This run uses the IHP SG13G2 PDK with a modified .lib file. The gates' delay, capacitance and power values were changed, so the results differ from those of the original IHP SG13G2. The other PDK files (.lef, .gds, wire RC) are unchanged.

[src/rtl/fifo_word_unpacker_if.sv]
// Handshake bundle for fifo_word_unpacker: wide FIFO read side in, narrow slice stream out,
// plus the status outputs. The unpacker uses the slave view; whoever drives it uses master.
interface fifo_word_unpacker_if #(
    parameter int unsigned in_width    = 32,
    parameter int unsigned out_width   = 8,
    parameter int unsigned count_width = 16
);
    logic [in_width-1:0]    in_data;
    logic                   in_enable;
    logic                   in_ready;
    logic [out_width-1:0]   out_data;
    logic                   out_enable;
    logic                   out_ready;
    logic                   busy;
    logic [count_width-1:0] count;

    modport master (
        output in_data, in_enable, out_ready,
        input  in_ready, out_data, out_enable, busy, count
    );

    modport slave (
        input  in_data, in_enable, out_ready,
        output in_ready, out_data, out_enable, busy, count
    );
endinterface

[src/rtl/fifo_word_unpacker.sv]
// Pops wide words from a FIFO read port and replays each one as in_width/out_width narrow
// slices on an enable/ready stream. The last slice and the next pop share a cycle, so a
// continuously fed input yields one slice per clock with no bubble.
module fifo_word_unpacker #(
    parameter int unsigned in_width    = 32,
    parameter int unsigned out_width   = 8,
    parameter bit          msb_first   = 1'b1,
    parameter int unsigned count_width = 16
) (
    input logic                clk,
    input logic                reset_n,
    fifo_word_unpacker_if.slave bus
);
    localparam int unsigned R       = in_width / out_width;
    localparam int unsigned IdxW    = (R > 1) ? $clog2(R) : 1;
    localparam int unsigned NumSlot = 2 ** IdxW;
    localparam logic [IdxW-1:0] LastIdx = IdxW'(R - 1);

    if ((in_width % out_width) != 0 || R < 2) begin : g_bad_widths
        $error("fifo_word_unpacker: in_width must be a multiple (>=2x) of out_width");
    end

    typedef enum logic {
        StEmpty = 1'b0,
        StHold  = 1'b1
    } state_e;

    logic [1:0]             rst_sync_q;
    logic                   rst_ni;
    state_e                 state_q, state_d;
    logic [in_width-1:0]    hold_q, hold_d;
    logic [IdxW-1:0]        idx_q, idx_d;
    logic [count_width-1:0] count_q, count_d;
    logic                   in_ready;
    logic                   pop;
    logic                   out_xfer;
    logic                   last_slice;
    logic [out_width-1:0]   slices [NumSlot];

    // Reset synchronizer: asserts immediately, releases two clock edges after reset_n rises.
    always_ff @(posedge clk or negedge reset_n) begin
        if (!reset_n) begin
            rst_sync_q <= 2'b00;
        end else begin
            rst_sync_q <= {rst_sync_q[0], 1'b1};
        end
    end

    assign rst_ni = rst_sync_q[1];

    // Slice k of the held word; slots past R-1 are unreachable and tied to zero.
    for (genvar k = 0; k < NumSlot; k++) begin : g_slice
        if (k >= R) begin : g_pad
            assign slices[k] = '0;
        end else if (msb_first) begin : g_msb
            assign slices[k] = hold_q[in_width-1-k*out_width -: out_width];
        end else begin : g_lsb
            assign slices[k] = hold_q[k*out_width +: out_width];
        end
    end

    // Pop only when empty or when the final slice leaves this cycle; never looks at in_enable.
    assign last_slice = (idx_q == LastIdx);
    assign in_ready   = (state_q == StEmpty) || (last_slice && bus.out_ready);
    assign pop        = in_ready && bus.in_enable;
    assign out_xfer   = (state_q == StHold) && bus.out_ready;

    assign bus.in_ready   = in_ready;
    assign bus.out_enable = (state_q == StHold);
    assign bus.busy       = (state_q == StHold);
    assign bus.out_data   = slices[idx_q];
    assign bus.count      = count_q;

    // Next state: advance on a slice transfer, then let a pop override (capture wins on last).
    always_comb begin
        state_d = state_q;
        hold_d  = hold_q;
        idx_d   = idx_q;
        count_d = count_q;
        if (out_xfer) begin
            count_d = count_q + count_width'(1);
            if (last_slice) begin
                state_d = StEmpty;
                idx_d   = '0;
            end else begin
                idx_d = idx_q + IdxW'(1);
            end
        end
        if (pop) begin
            state_d = StHold;
            hold_d  = bus.in_data;
            idx_d   = '0;
        end
    end

    // State registers, cleared by the synchronized reset.
    always_ff @(posedge clk or negedge rst_ni) begin
        if (!rst_ni) begin
            state_q <= StEmpty;
            hold_q  <= '0;
            idx_q   <= '0;
            count_q <= '0;
        end else begin
            state_q <= state_d;
            hold_q  <= hold_d;
            idx_q   <= idx_d;
            count_q <= count_d;
        end
    end
endmodule

[src/flat_wrapper.sv]
// flat-port wrapper written by rule: the top's interface ports become plain ports
module fifo_word_unpacker_flat 
#(
    parameter int unsigned in_width    = 32,
    parameter int unsigned out_width   = 8,
    parameter bit          msb_first   = 1'b1,
    parameter int unsigned count_width = 16
)
  (clk, reset_n, bus_in_data, bus_in_enable, bus_out_ready, bus_in_ready, bus_out_data, bus_out_enable, bus_busy, bus_count);
  fifo_word_unpacker_if #(.in_width(in_width), .out_width(out_width), .count_width(count_width)) bus_i ();
  input logic clk;
  input logic reset_n;
  input wire logic [$bits(bus_i.in_data)-1:0] bus_in_data;
  input wire logic [$bits(bus_i.in_enable)-1:0] bus_in_enable;
  input wire logic [$bits(bus_i.out_ready)-1:0] bus_out_ready;
  output wire logic [$bits(bus_i.in_ready)-1:0] bus_in_ready;
  output wire logic [$bits(bus_i.out_data)-1:0] bus_out_data;
  output wire logic [$bits(bus_i.out_enable)-1:0] bus_out_enable;
  output wire logic [$bits(bus_i.busy)-1:0] bus_busy;
  output wire logic [$bits(bus_i.count)-1:0] bus_count;
  assign bus_i.in_data = bus_in_data;
  assign bus_i.in_enable = bus_in_enable;
  assign bus_i.out_ready = bus_out_ready;
  assign bus_in_ready = bus_i.in_ready;
  assign bus_out_data = bus_i.out_data;
  assign bus_out_enable = bus_i.out_enable;
  assign bus_busy = bus_i.busy;
  assign bus_count = bus_i.count;
  fifo_word_unpacker #(.in_width(in_width), .out_width(out_width), .msb_first(msb_first), .count_width(count_width)) u_core (.clk(clk), .reset_n(reset_n), .bus(bus_i));
endmodule
[config.mk]
export PLATFORM = ihp-sg13g2
export DESIGN_NAME = fifo_word_unpacker_flat
export DESIGN_NICKNAME = d
export VERILOG_FILES = /design/src/rtl/fifo_word_unpacker_if.sv /design/src/rtl/fifo_word_unpacker.sv /design/src/flat_wrapper.sv
export SDC_FILE = /design/constraint.sdc
export NUM_CORES = 1
export LEC_CHECK = 0
export ABC_AREA = 0
export BUFFER_PORTS_ARGS = -buffer_cell sg13g2_buf_2
export CORE_MARGIN = 24
export CORE_UTILIZATION = 55
export CTS_BUF_LIST = sg13g2_buf_4 sg13g2_buf_8 sg13g2_buf_16
export CTS_CLUSTER_DIAMETER = 60
export DETAILED_ROUTE_END_ITERATION = 16
export LIB_FILES = /design/modified/sg13g2_stdcell_typ_1p20V_25C.lib
export PLACE_DENSITY = 0.84
export SYNTH_ARGS = -nofsm -noshare
export SYNTH_HDL_FRONTEND = slang
export SYNTH_SLANG_ARGS = --single-unit
[constraint.sdc]
create_clock -name clk -period 4.4 [get_ports clk]
set_input_delay 0.44 -clock clk [delete_from_list [all_inputs] [get_ports clk]]
set_output_delay 0.44 -clock clk [all_outputs]
set_load 0.02 [all_outputs]
[ihp-sg13g2_excerpts/config.mk]
# Some lines of ihp-sg13g2/config.mk
# The design's config.mk overrides what is set with ?=.
export DONT_USE_CELLS += \
sg13g2_lgcp_1 \
sg13g2_sighold \
sg13g2_slgcp_1 \
sg13g2_dfrbp_2
export IO_PLACER_V ?= Metal2
export IO_PLACER_H ?= Metal3
export MIN_ROUTING_LAYER    ?= Metal2
export MAX_ROUTING_LAYER    ?= Metal5
[ihp-sg13g2_excerpts/tech.lef]
# Some lines of ihp-sg13g2/lef/sg13g2_tech.lef
LAYER Metal1
  TYPE ROUTING ;
  DIRECTION HORIZONTAL ;
  PITCH 0.42 ;
  WIDTH 0.16 ;
END Metal1
LAYER Metal2
  TYPE ROUTING ;
  DIRECTION VERTICAL ;
  PITCH 0.48 ;
  WIDTH 0.20 ;
END Metal2
LAYER Metal3
  TYPE ROUTING ;
  DIRECTION HORIZONTAL ;
  PITCH 0.42 ;
  WIDTH 0.20 ;
END Metal3
LAYER Metal4
  TYPE ROUTING ;
  DIRECTION VERTICAL ;
  PITCH 0.48 ;
  WIDTH 0.20 ;
END Metal4
LAYER Metal5
  TYPE ROUTING ;
  DIRECTION HORIZONTAL ;
  PITCH 0.42 ;
  WIDTH 0.20 ;
END Metal5
# Some lines of ihp-sg13g2/lef/sg13g2_stdcell.lef
SITE CoreSite
  CLASS CORE ;
  SIZE 0.48 BY 3.78 ;
END CoreSite
[ihp-sg13g2_excerpts/setRC.tcl]
# Some lines of ihp-sg13g2/setRC.tcl
# Resistance in kohm and capacitance in pF, per um of wire. Final timing uses extracted values instead.
set_layer_rc -layer Metal2 -resistance 2.53519E-03 -capacitance 1.69121E-04
set_layer_rc -layer Metal3 -resistance 1.54329E-03 -capacitance 1.82832E-04
set_layer_rc -layer Metal4 -resistance 6.31424E-04 -capacitance 1.66454E-04
set_layer_rc -layer Metal5 -resistance 6.84051E-04 -capacitance 8.57431E-05
set_wire_rc -signal -resistance 2.07259E-03 -capacitance 1.73072E-04
set_wire_rc -clock -resistance 2.48603E-03 -capacitance 1.44812E-04
[ihp-sg13g2_excerpts/modified/cells.lib]
/* modified .lib (not the original values) */
/* Excerpt of the modified library that the flow read. It holds, for a selection of cell families,
   the type with the most total area after synthesis of run 1. It also covers part of the worst
   setup path after layout of run 1. Delay tables are given for some arcs of that path, cut to the
   rows and columns near its slews and loads. Where several tables fit an arc's edges, the slowest
   sets its delay; tables that set no delay on this path are left out. Further tables are examples,
   with their first few index points only. Other cells, attributes and tables are omitted. */
/* /design/modified/sg13g2_stdcell_typ_1p20V_25C.lib (modified) */
library (sg13g2_stdcell_typ_1p20V_25C) {
  delay_model : table_lookup;
  capacitive_load_unit (1,pf);
  leakage_power_unit : "1pW";
  time_unit : "1ns";
  voltage_unit : "1V";
  nom_voltage : 1.2;
  power_lut_template (POWER_7x7ds1) {
    variable_1 : input_transition_time;
    variable_2 : total_output_net_capacitance;
  }
  lu_table_template (TIMING_DELAY_7x7ds1) {
    variable_1 : input_net_transition;
    variable_2 : total_output_net_capacitance;
  }
  power_lut_template (passive_POWER_7x1ds1) {
    variable_1 : input_transition_time;
  }
  cell (sg13g2_a21oi_1) {
    area : 9.072;
    cell_leakage_power : 159.123;
    pin (Y) {
      direction : "output";
      function : "!((A1*A2)+B1)";
      timing () {
        related_pin : "A1";
        timing_sense : negative_unate;
        timing_type : combinational;
        cell_rise (TIMING_DELAY_7x7ds1) {
          index_1 ("0.0186, 0.0966, 0.174");
          index_2 ("0.001, 0.0234");
          values ( \
            "0.0558231, 0.212657", \
            "0.0864509, 0.251283", \
            "0.103217, 0.283758" \
          );
        }
      }
    }
    pin (A1) {
      direction : "input";
      capacitance : 0.00259197;
    }
    pin (A2) {
      direction : "input";
      capacitance : 0.00262256;
    }
    pin (B1) {
      direction : "input";
      capacitance : 0.00247533;
    }
  }
  cell (sg13g2_and2_1) {
    area : 9.072;
    cell_leakage_power : 158.251;
    pin (X) {
      direction : "output";
      function : "(A*B)";
      timing () {
        related_pin : "A";
        timing_sense : positive_unate;
        timing_type : combinational;
        cell_rise (TIMING_DELAY_7x7ds1) {
          index_1 ("0.0186, 0.0966, 0.174");
          index_2 ("0.001, 0.0234");
          values ( \
            "0.0676235, 0.137784", \
            "0.100457, 0.17161", \
            "0.122003, 0.193999" \
          );
        }
      }
    }
    pin (A) {
      direction : "input";
      capacitance : 0.00231373;
    }
    pin (B) {
      direction : "input";
      capacitance : 0.00230787;
    }
  }
  cell (sg13g2_buf_1) {
    area : 7.2576;
    pin (X) {
      direction : "output";
      function : "A";
      timing () {
        related_pin : "A";
        timing_sense : positive_unate;
        timing_type : combinational;
        cell_rise (TIMING_DELAY_7x7ds1) {
          index_1 ("0.0966, 0.174");
          index_2 ("0.039, 0.0648");
          values ( \
            "0.183231, 0.251455", \
            "0.203626, 0.271965" \
          );
        }
      }
    }
    pin (A) {
      direction : "input";
      capacitance : 0.00162964;
    }
  }
  cell (sg13g2_buf_2) {
    area : 9.072;
    pin (X) {
      direction : "output";
      function : "A";
      timing () {
        related_pin : "A";
        timing_sense : positive_unate;
        timing_type : combinational;
        cell_fall (TIMING_DELAY_7x7ds1) {
          index_1 ("0.0186, 0.0966");
          index_2 ("0.001, 0.0468");
          values ( \
            "0.0579953, 0.11644", \
            "0.0924623, 0.152142" \
          );
        }
      }
    }
    pin (A) {
      direction : "input";
      capacitance : 0.00188587;
    }
  }
  cell (sg13g2_buf_8) {
    area : 23.5872;
    cell_leakage_power : 699.617;
    pin (X) {
      direction : "output";
      function : "A";
    }
    pin (A) {
      direction : "input";
      capacitance : 0.00616736;
    }
  }
  cell (sg13g2_dfrbpq_1) {
    area : 48.9888;
    cell_leakage_power : 939.349;
    pin (Q) {
      direction : "output";
      function : "IQ";
      timing () {
        related_pin : "CLK";
        timing_sense : non_unate;
        timing_type : rising_edge;
        cell_rise (TIMING_DELAY_7x7ds1) {
          index_1 ("0.0186, 0.0966");
          index_2 ("0.001, 0.0234, 0.039");
          values ( \
            "0.182885, 0.259221, 0.3099", \
            "0.226843, 0.303851, 0.354667" \
          );
        }
      }
    }
    pin (CLK) {
      direction : "input";
      capacitance : 0.00290816;
      internal_power () {
        rise_power (passive_POWER_7x1ds1) {
          index_1 ("0.0186, 0.0966, 0.174");
          values ( \
            "0.00983165, 0.00948784, 0.00951134" \
          );
        }
      }
    }
    pin (D) {
      direction : "input";
      capacitance : 0.0014906;
    }
    pin (RESET_B) {
      direction : "input";
      capacitance : 0.00534099;
    }
    ff (IQ,IQN) {
      clear : "RESET_B'";
      clocked_on : "CLK";
      next_state : "D";
    }
  }
  cell (sg13g2_inv_1) {
    area : 5.4432;
    cell_leakage_power : 124.746;
    pin (Y) {
      direction : "output";
      function : "!(A)";
      timing () {
        related_pin : "A";
        timing_sense : negative_unate;
        timing_type : combinational;
        cell_rise (TIMING_DELAY_7x7ds1) {
          index_1 ("0.0186, 0.0966, 0.174");
          index_2 ("0.001, 0.0234, 0.039");
          values ( \
            "0.0337261, 0.139231, 0.210145", \
            "0.0653268, 0.208902, 0.282641", \
            "0.0811133, 0.264089, 0.346429" \
          );
        }
      }
    }
    pin (A) {
      direction : "input";
      capacitance : 0.00217926;
    }
  }
  cell (sg13g2_mux2_1) {
    area : 18.144;
    cell_leakage_power : 263.583;
    pin (X) {
      direction : "output";
      function : "(!S*A0)+(S*A1)";
      internal_power () {
        related_pin : "S";
        rise_power (POWER_7x7ds1) {
          index_1 ("0.0186, 0.0966");
          index_2 ("0.001, 0.0234, 0.039");
          values ( \
            "0.00971214, 0.0101194, 0.0101488", \
            "0.00961441, 0.010001, 0.0100635" \
          );
        }
      }
    }
    pin (A0) {
      direction : "input";
      capacitance : 0.00278055;
    }
    pin (A1) {
      direction : "input";
      capacitance : 0.00288461;
    }
    pin (S) {
      direction : "input";
      capacitance : 0.00505031;
    }
  }
  cell (sg13g2_mux4_1) {
    area : 38.1024;
    pin (X) {
      direction : "output";
      function : "(A0*(!S0*!S1))+(A1*(S0*!S1))+(A2*(!S0*S1))+(A3*(S0*S1))";
      timing () {
        related_pin : "S0";
        timing_sense : negative_unate;
        timing_type : combinational;
        when : "(A2 * !A3 * S1)";
        cell_fall (TIMING_DELAY_7x7ds1) {
          index_1 ("0.174, 0.3294, 0.6408");
          index_2 ("0.001, 0.0234, 0.039");
          values ( \
            "0.436271, 0.571872, 0.638897", \
            "0.498705, 0.633985, 0.700738", \
            "0.59198, 0.72771, 0.794242" \
          );
        }
      }
    }
    pin (A0) {
      direction : "input";
      capacitance : 0.0027824;
    }
    pin (A1) {
      direction : "input";
      capacitance : 0.00275974;
    }
    pin (A2) {
      direction : "input";
      capacitance : 0.00278105;
    }
    pin (A3) {
      direction : "input";
      capacitance : 0.00284281;
    }
    pin (S0) {
      direction : "input";
      capacitance : 0.00824878;
    }
    pin (S1) {
      direction : "input";
      capacitance : 0.00501805;
    }
  }
  cell (sg13g2_nand2_1) {
    area : 7.2576;
    cell_leakage_power : 98.3072;
    pin (Y) {
      direction : "output";
      function : "!(A*B)";
      timing () {
        related_pin : "A";
        timing_sense : negative_unate;
        timing_type : combinational;
        cell_rise (TIMING_DELAY_7x7ds1) {
          index_1 ("0.0186, 0.0966");
          index_2 ("0.001, 0.0234, 0.039");
          values ( \
            "0.0218093, 0.0833859, 0.124892", \
            "0.0419574, 0.124332, 0.167319" \
          );
        }
      }
    }
    pin (A) {
      direction : "input";
      capacitance : 0.00210673;
    }
    pin (B) {
      direction : "input";
      capacitance : 0.00217403;
    }
  }
  cell (sg13g2_nor4_2) {
    area : 21.7728;
    cell_leakage_power : 347.191;
    pin (Y) {
      direction : "output";
      function : "!(A+B+C+D)";
      timing () {
        related_pin : "A";
        timing_sense : negative_unate;
        timing_type : combinational;
        cell_rise (TIMING_DELAY_7x7ds1) {
          index_1 ("0.0186, 0.0966");
          index_2 ("0.001, 0.0468, 0.078");
          values ( \
            "0.131221, 0.455615, 0.673183", \
            "0.161259, 0.486302, 0.704651" \
          );
        }
      }
    }
    pin (A) {
      direction : "input";
      capacitance : 0.00449193;
    }
    pin (B) {
      direction : "input";
      capacitance : 0.00445938;
    }
    pin (C) {
      direction : "input";
      capacitance : 0.00442421;
    }
    pin (D) {
      direction : "input";
      capacitance : 0.0043165;
    }
  }
  cell (sg13g2_o21ai_1) {
    area : 9.072;
    cell_leakage_power : 132.972;
    pin (Y) {
      direction : "output";
      function : "!((A1+A2)*B1)";
      timing () {
        related_pin : "A1";
        timing_sense : negative_unate;
        timing_type : combinational;
        cell_rise (TIMING_DELAY_7x7ds1) {
          index_1 ("0.0186, 0.0966");
          index_2 ("0.001, 0.0234");
          values ( \
            "0.0929097, 0.310842", \
            "0.132534, 0.355884" \
          );
        }
      }
    }
    pin (A1) {
      direction : "input";
      capacitance : 0.00320297;
    }
    pin (A2) {
      direction : "input";
      capacitance : 0.00317357;
    }
    pin (B1) {
      direction : "input";
      capacitance : 0.00304915;
    }
  }
  cell (sg13g2_tiehi) {
    area : 7.2576;
    cell_leakage_power : 103.358;
    pin (L_HI) {
      direction : "output";
      function : "1";
    }
  }
  cell (sg13g2_xnor2_1) {
    area : 14.5152;
    cell_leakage_power : 253.197;
    pin (Y) {
      direction : "output";
      function : "!(A^B)";
      timing () {
        related_pin : "A";
        timing_sense : non_unate;
        timing_type : combinational;
        cell_rise (TIMING_DELAY_7x7ds1) {
          index_1 ("0.0186, 0.0966");
          index_2 ("0.001, 0.0234");
          values ( \
            "0.0908415, 0.311313", \
            "0.136836, 0.365034" \
          );
        }
      }
      internal_power () {
        related_pin : "B";
        rise_power (POWER_7x7ds1) {
          index_1 ("0.0186, 0.0966");
          index_2 ("0.001, 0.0234, 0.039");
          values ( \
            "0.00723874, 0.00720866, 0.00704443", \
            "0.0069319, 0.00707536, 0.0070405" \
          );
        }
      }
    }
    pin (A) {
      direction : "input";
      capacitance : 0.00550935;
    }
    pin (B) {
      direction : "input";
      capacitance : 0.00498654;
    }
  }
}
(results with the modified .lib)
# == The excerpt's cells in the synthesized netlist of run 1 ==
# synth_cell_usage
lib_cell,count,total_area_um2
dfrbpq_1,53,2596.4
mux2_1,32,580.6
mux4_1,8,304.8
xnor2_1,12,174.2
nand2_1,10,72.6
buf_8,2,47.2
buf_2,5,45.4
nor4_2,2,43.5
a21oi_1,4,36.3
buf_1,3,21.8
inv_1,4,21.8
o21ai_1,2,18.1
and2_1,1,9.1
tiehi,1,7.3
types not in the excerpt (6),20,201.4
all cells,159,4180.4

# == Slew, load and delay along the final worst setup path of run 1 ==
# Loads are pin plus wire capacitance. Wire resistance can move a delay away from a plain table lookup.
# layout_path_start
path_type,reg-to-output
launch_clk_at_ns,0.2006
# layout_path_arcs
lib_cell,arc,edges,wire_delay_in_ns,in_slew_ns,load_pF,cell_delay_ns,out_arrival_ns
dfrbpq_1,CLK -> Q,rise -> rise,0.0000,0.0456,0.0216,0.2683,0.4689
buf_1,A -> X,rise -> rise,0.0002,0.1108,0.0509,0.2181,0.6872
mux4_1,S0 -> X,rise -> fall,0.0008,0.2015,0.0064,0.4799,1.1679
buf_2,A -> X,fall -> fall,0.0001,0.0831,0.0238,0.1158,1.2838
# layout_path_end
arrival_ns,1.2842
t_required_ns,3.9600
slack_ns,2.6758

(results with the modified .lib)
==> summary.md, run 1 <==
| Metric | Value |
|---|---|
| DIE AREA | 18300 um2 |
| Antenna-violating nets left | 0 |
| Hold Buf Count CTS | 0 |
| Area Overhead vs Synth | 17.7% |
| Final GP Congestion | 0.536 |
| Yosys warns | 1 |
| Largest net degree at the start of global routing | 9 |
| Diode count | 0 |
| Post-synthesis sequential area ratio | 62.1% |
| Fin crit period | 1.72 ns |
| CTS tree | built |
| Hold Path Class | flop to flop |
| Final net count | 274 |
| CP Data Required Time | 3.96 ns |
| Outcome | complete, no violations |
| Tightest Pin Transition | 0.289 ns |
| Critical path buffer and inverter count | 2 |
| Vias in the first global route | 1513 |
| P_leak | 292 nW |
| Drt pass-1 iters | 3 |
| Initial DRC Count | 88 |
| Worst slack, placed | 2.84 ns |
| Top Family by Delay on Critical Path | multiplexers |
| Worst Setup Start Kind | flop |
| First-pass GRT wire length | 10100 um |
| Postcts setup bufs | 0 |
| Core box area | 7220 um2 |
| Largest area contributor in the netlist | dfrbpq_1 |
| GRT Resource Usage Total | 5.19% |
| Arrival time worst endpoint | 1.28 ns |
| PwrDens | 322 nW/um2 |
| Post-Route WL | 6720 um |
| Synthesized flop and latch total | 53 |
| Library cells used by synthesis | 20 |
| # IOs | 63 |
| Total vias in the final route | 1360 |
| Worst skew pair latency | 0.20 ns |
| Clk root buf | buf_4 |
| Total CTS buffers | 9 |
| Die width | 135 um |
| Max-slew violation count | 0 |
| Final Setup Violations | 0 |
| Syn_nets | 195 |
| Final Hold Violating Endpoints | 0 |
| CP Cell Sequence | buf_1 -> mux4_1 -> buf_2 |
| I/O Buffers | 62 |
| Clock-pin slew on the worst setup and hold paths | 0.05 ns |
| Mapped Cells | 159 |
| Fin Clk Skew | 0.00362 ns |
| Total negative slack | 0 ns |
| Register Area | 2600 um2 |
| CP max stage cell | mux4_1 |
| Commonest non-fill, non-tap cell in the layout | buf_2 |
| Starting Density | 57.9% |
| Multi-input gate area | 1440 um2 |
| Worst VDD drop | 0.00222 V |
| Total power | 1.58 mW |
| Crit. End Element | primary output |
| Crit Path Category | flop to primary output |
| Placed Cells | 227 |
| Initial antenna violation count | 0 |
| Share of layout cells above drive strength 1 | 31.8% |
| Most common flop cell mapped by yosys | dfrbpq_1 |
| Clock Sinks | 53 |
| Max_cap viols | 0 |
| Fmax | 0.580 GHz |
| Non-Filler Instances | 239 |
| # resized after CTS | 0 |
| Commonest cells after routing, fill and taps aside | buf_2 (62), dfrbpq_1 (53), mux2_1 (32) |
| Overflow after GRT | 0 |
| Avg Synthesized Cell Area | 26.3 um2 |
| Post-Syn Area | 4180 um2 |
| CP peak stage delay | 0.48 ns |
| Final-layout fill cell count | 331 |
| Row count | 22 |
| H-tree levels | 3 |
| Tcrit/Tclk final | 39.2% |
| Dpl hpwl | 5370 um |
| DRC viols | 0 |
| WL per Instance | 28.1 um |
| # Taps | 0 |
| Share of the synthesized area in the top cell type | 62.1% |
| DR vias/cell | 5.69 |
| Ranking of synthesized cells by area | dfrbpq_1 (62%), mux2_1 (14%), mux4_1 (7.3%) |
| Crit-path max FO | 7 |
| Max-fanout violation count | 0 |
| RSZ-0062 raised after global routing | false |
| Relative slew slack | 88.5% |
| Final WS setup | 2.68 ns |
| Worst-case clock buffer depth | 2 |
| Die Span Y | 135 um |
[path summary, 6_finish.rpt]
kind	start	to	slack (ns)	cells after the start
hold reg to reg	u_core.rst_sync_q[0]	u_core.rst_sync_q[1]	0.23	0
setup reg to reg	u_core.bus.busy	u_core.bus.count[12]	3.03	4
max in group asynchronous	u_core.rst_sync_q[1]	u_core.hold_q[0]	3.30	3
hold / removal	u_core.rst_sync_q[0]	u_core.rst_sync_q[1]	0.23	0
setup / recovery	u_core.idx_q[0]	bus_out_data[6]	2.68	3
min in group asynchronous	reset_n	u_core.rst_sync_q[1]	0.42	1
[synth_stat cells, types with 2 or more instances]
cell      number
mux2_1        32
xnor2_1       12
mux4_1         8
buf_1          3
a21oi_1        4
buf_2          5
xor2_1         4
nor2_1         4
dfrbpq_1      53
inv_1          4
nand3_1        7
nand4_1        3
o21ai_1        2
buf_8          2
nor4_2         2
nand2_1       10
[report_power, final]
group	internal, mW	switching [mW]	total, mW
clock	0.138	0.0939	0.232
sequential	0.803	0.0745	0.878
combinational	0.294	0.181	0.475
total	1.24	0.349	1.58
[metal layers]
layer / track usage (%) / wire [um] / vias to the layer above
Metal5: 0 / 0 / -
Metal4: 0 / 29 / 0
Metal3: 9.06 / 3220 / 8
Metal2: 12.0 / 3460 / 586
Metal1: - / - / 766
[worst reg2reg max path, stage delays in order, from the launching register on]
cell	delay [ns]
dfrbpq_1	0.28
nand4_1	0.30
nor3_1	0.32
nand2_1	0.13
xnor2_1	0.19
[registers in the layout, summed over array words and instances, names as in the netlist]
| name | flops |
|---|---|
| u_core.hold_q | 32 |
| u_core.bus.busy | 1 |
| u_core.rst_sync_q | 2 |
| u_core.bus.count | 16 |
| u_core.idx_q | 2 |
[cell families (layout without fill, tap and decap cells)]
family	Yosys count	count (layout)	share of synthesized area (%)
simple gates	29	29	6.42
mux	40	40	21.2
flops	53	53	62.1
buf+inv	14	94	3.26
xor+xnor	16	16	5.56
compound gates	6	6	1.30
other cells	1	1	0.174
[final cells by class]
| cell class | instances | share of cell area [%] |
|---|---|---|
| tie | 1 | 0.148 |
| clock buffer | 12 | 3.54 |
| inverter | 4 | 0.443 |
| sequential | 53 | 52.8 |
| timing repair buffer | 78 | 13.8 |
| multi-input combinational | 91 | 29.3 |
[per-stage QoR]
step / area, um2 / util, % / hold slack, ns
4_1_cts: 4920 / 68.1 / 0.235
3_5_place_dp: 4740 / 65.7 / 0.221
5_1_grt: 4920 / 68.1 / 0.247
3_3_place_gp: 4740 / 65.7 / 0.219
2_1_floorplan: 4180 / - / 0.216
6_report: 4920 / 68.1 / 0.235
No activity file was read; power rests on OpenSTA's default activity.
==> inputs of run 2 (changes only) <==
Settings changed: CORE_UTILIZATION 55 to 53, PLACE_DENSITY 0.84 to 0.81.
Clock period 4.4 ns to 1.8 ns, I/O delays scaled along.
(results with the modified .lib)
==> run 2 against run 1 <==
Against the previous run:
- die area is 2.4% higher
- worst hold slack got worse by 0.078 ns
- combinational power increased by 150%
- register-to-register slack worse by 2.8 ns
- first-iteration DRC count down 41%
- sequential cell count unchanged
- sequential power up 140%
- critical endpoint is now u_core.bus.count[8]
- largest cell class unchanged
- highest routed layer unchanged
==> summary.md, run 2 (synthesis results as in run 1) <==
| Metric | Value |
|---|---|
| Worst Setup Start Kind | flop |
| Hold Path Class | input pin to asynchronous set/reset pin |
| DR vias/cell | 5.68 |
| CP Data Required Time | 1.84 ns |
| Reg power frac | 55.2% |
| H-tree levels | 3 |
| Clock-pin slew on the worst setup and hold paths | 0.05 ns |
| Worst VDD drop | 0.00454 V |
| Max-fanout violation count | 0 |
| PwrDens | 790 nW/um2 |
| R2r setup slk | 0.28 ns |
| Diode count | 0 |
| Final Hold Violating Endpoints | 0 |
| Tcrit/Tclk final | 84.5% |
| Switching Share | 22.4% |
| DRC viols | 0 |
| Antenna-violating nets left | 0 |
| Final Setup Violations | 0 |
| I/O Buffers | 62 |
| Worst skew pair latency | 0.20 ns |
| Worst-case clock buffer depth | 2 |
| Fin crit period | 1.52 ns |
| # resized after CTS | 0 |
| DIE AREA | 18700 um2 |
| Hold Buf Count CTS | 0 |
| Postcts setup bufs | 0 |
| Relative slew slack | 87.3% |
| Drt pass-1 iters | 4 |
| Max reg flops | 32 |
| # IOs | 63 |
| Largest net degree at the start of global routing | 9 |
| RSZ-0062 raised after global routing | false |
| Crit-path max FO | 7 |
| Arrival time worst endpoint | 1.56 ns |
| Overflow after GRT | 0 |
| Fmax | 0.657 GHz |
| Crit Path Category | flop to flop |
| Max-slew violation count | 0 |
| Die width | 137 um |
| CTS tree | built |
| Post-Route WL | 7010 um |
| WL per Instance | 29.2 um |
| Clock share of power | 14.5% |
| Starting Density | 56.6% |
| # Taps | 0 |
| Final GP Congestion | 0.544 |
| Row count | 22 |
| Initial antenna violation count | 0 |
| P_leak | 312 nW |
| Clock Sinks | 53 |
| Initial DRC Count | 52 |
| Internal power | 3.02 mW |
| Die Span Y | 137 um |
| Total CTS buffers | 9 |
| Switch Pwr | 0.870 mW |
| Total negative slack | 0 ns |
| Share of layout cells above drive strength 1 | 32.1% |
| Total vias in the final route | 1363 |
| Max_cap viols | 0 |
| Tightest Pin Transition | 0.318 ns |
| Crit. End Element | flop |
| Commonest cells after routing, fill and taps aside | buf_2 (63), dfrbpq_1 (53), mux2_1 (32) |
| Outcome | complete, no violations |
| Vias in the first global route | 1538 |
| Final net count | 275 |
| Core box area | 7380 um2 |
| Clk root buf | buf_4 |
| First-pass GRT wire length | 10500 um |
| Largest Register | u_core.hold_q |
| Crit. Startpoint | u_core.bus.busy |
| Total power | 3.89 mW |
| Dpl hpwl | 5690 um |
| Comb power frac | 30.3% |
| Area Overhead vs Synth | 17.9% |
| GRT Resource Usage Total | 5.07% |
| Fin Clk Skew | 0.00635 ns |
| Commonest non-fill, non-tap cell in the layout | buf_2 |
| R2r startpoint | u_core.bus.busy |
## run 2: cell types whose count changed in the layout (fill, tap and decap cells not counted), sizes merged
cell  change
buf       +1
## run 2: worst max-delay path, cell delays in order (launching register included)
cell and delay (ns):
dfrbpq_1 0.27, buf_1 0.13, nand4_1 0.31, nor3_1 0.31, nand2_1 0.13, xnor2_1 0.21
## run 2: per-layer routing
metal | global-route usage (%) | routed length, um | up-vias
Metal5 | 0 | 0 | -
Metal4 | 0.0711 | 41 | 0
Metal3 | 8.31 | 3140 | 13
Metal2 | 12.3 | 3830 | 583
Metal1 | - | - | 767
## run 2: area by class of cell
class                   instances  area (um2)
clock buffers                  12         174
fillers                       331        2460
inverters                       4        21.8
multi-input cells              91        1440
flip-flops and latches         53        2600
tie cells                       1        7.26
repair buffers                 79         688
## run 2: worst paths after layout
path,depth (start not counted),end
max,5,u_core.bus.count[8]
max reg2reg,5,u_core.bus.count[8]
min,1,u_core.rst_sync_q[1]
min in group clk,2,u_core.bus.busy
min reg2reg,0,u_core.rst_sync_q[1]
max in group asynchronous,3,u_core.hold_q[1]
## run 2: power groups by stage
stage                     registers (mW)  logic [mW]  clock network [mW]
after floorplan                     2.15       0.808                   0
after global placement              2.16        1.18                   0
after detailed placement            2.17        1.19                   0
after CTS                           2.15        1.20               0.580
after global routing                2.19        1.27               0.619
final                               2.15        1.18               0.566
## run 2: per-stage QoR
step / setup slack [ns] / std cells / hold WS, ns / utilization (%) / area [um2]
detailed placement: 0.336 / 228 / 0.218 / 64.4 / 4750
finish: 0.278 / 240 / 0.157 / 66.7 / 4930
global route: 0.167 / 240 / 0.139 / 66.7 / 4930
CTS: 0.295 / 240 / 0.148 / 66.7 / 4930
global placement: 0.425 / 228 / 0.218 / 64.4 / 4750
floorplan: 0.258 / 159 / 0.216 / - / 4180
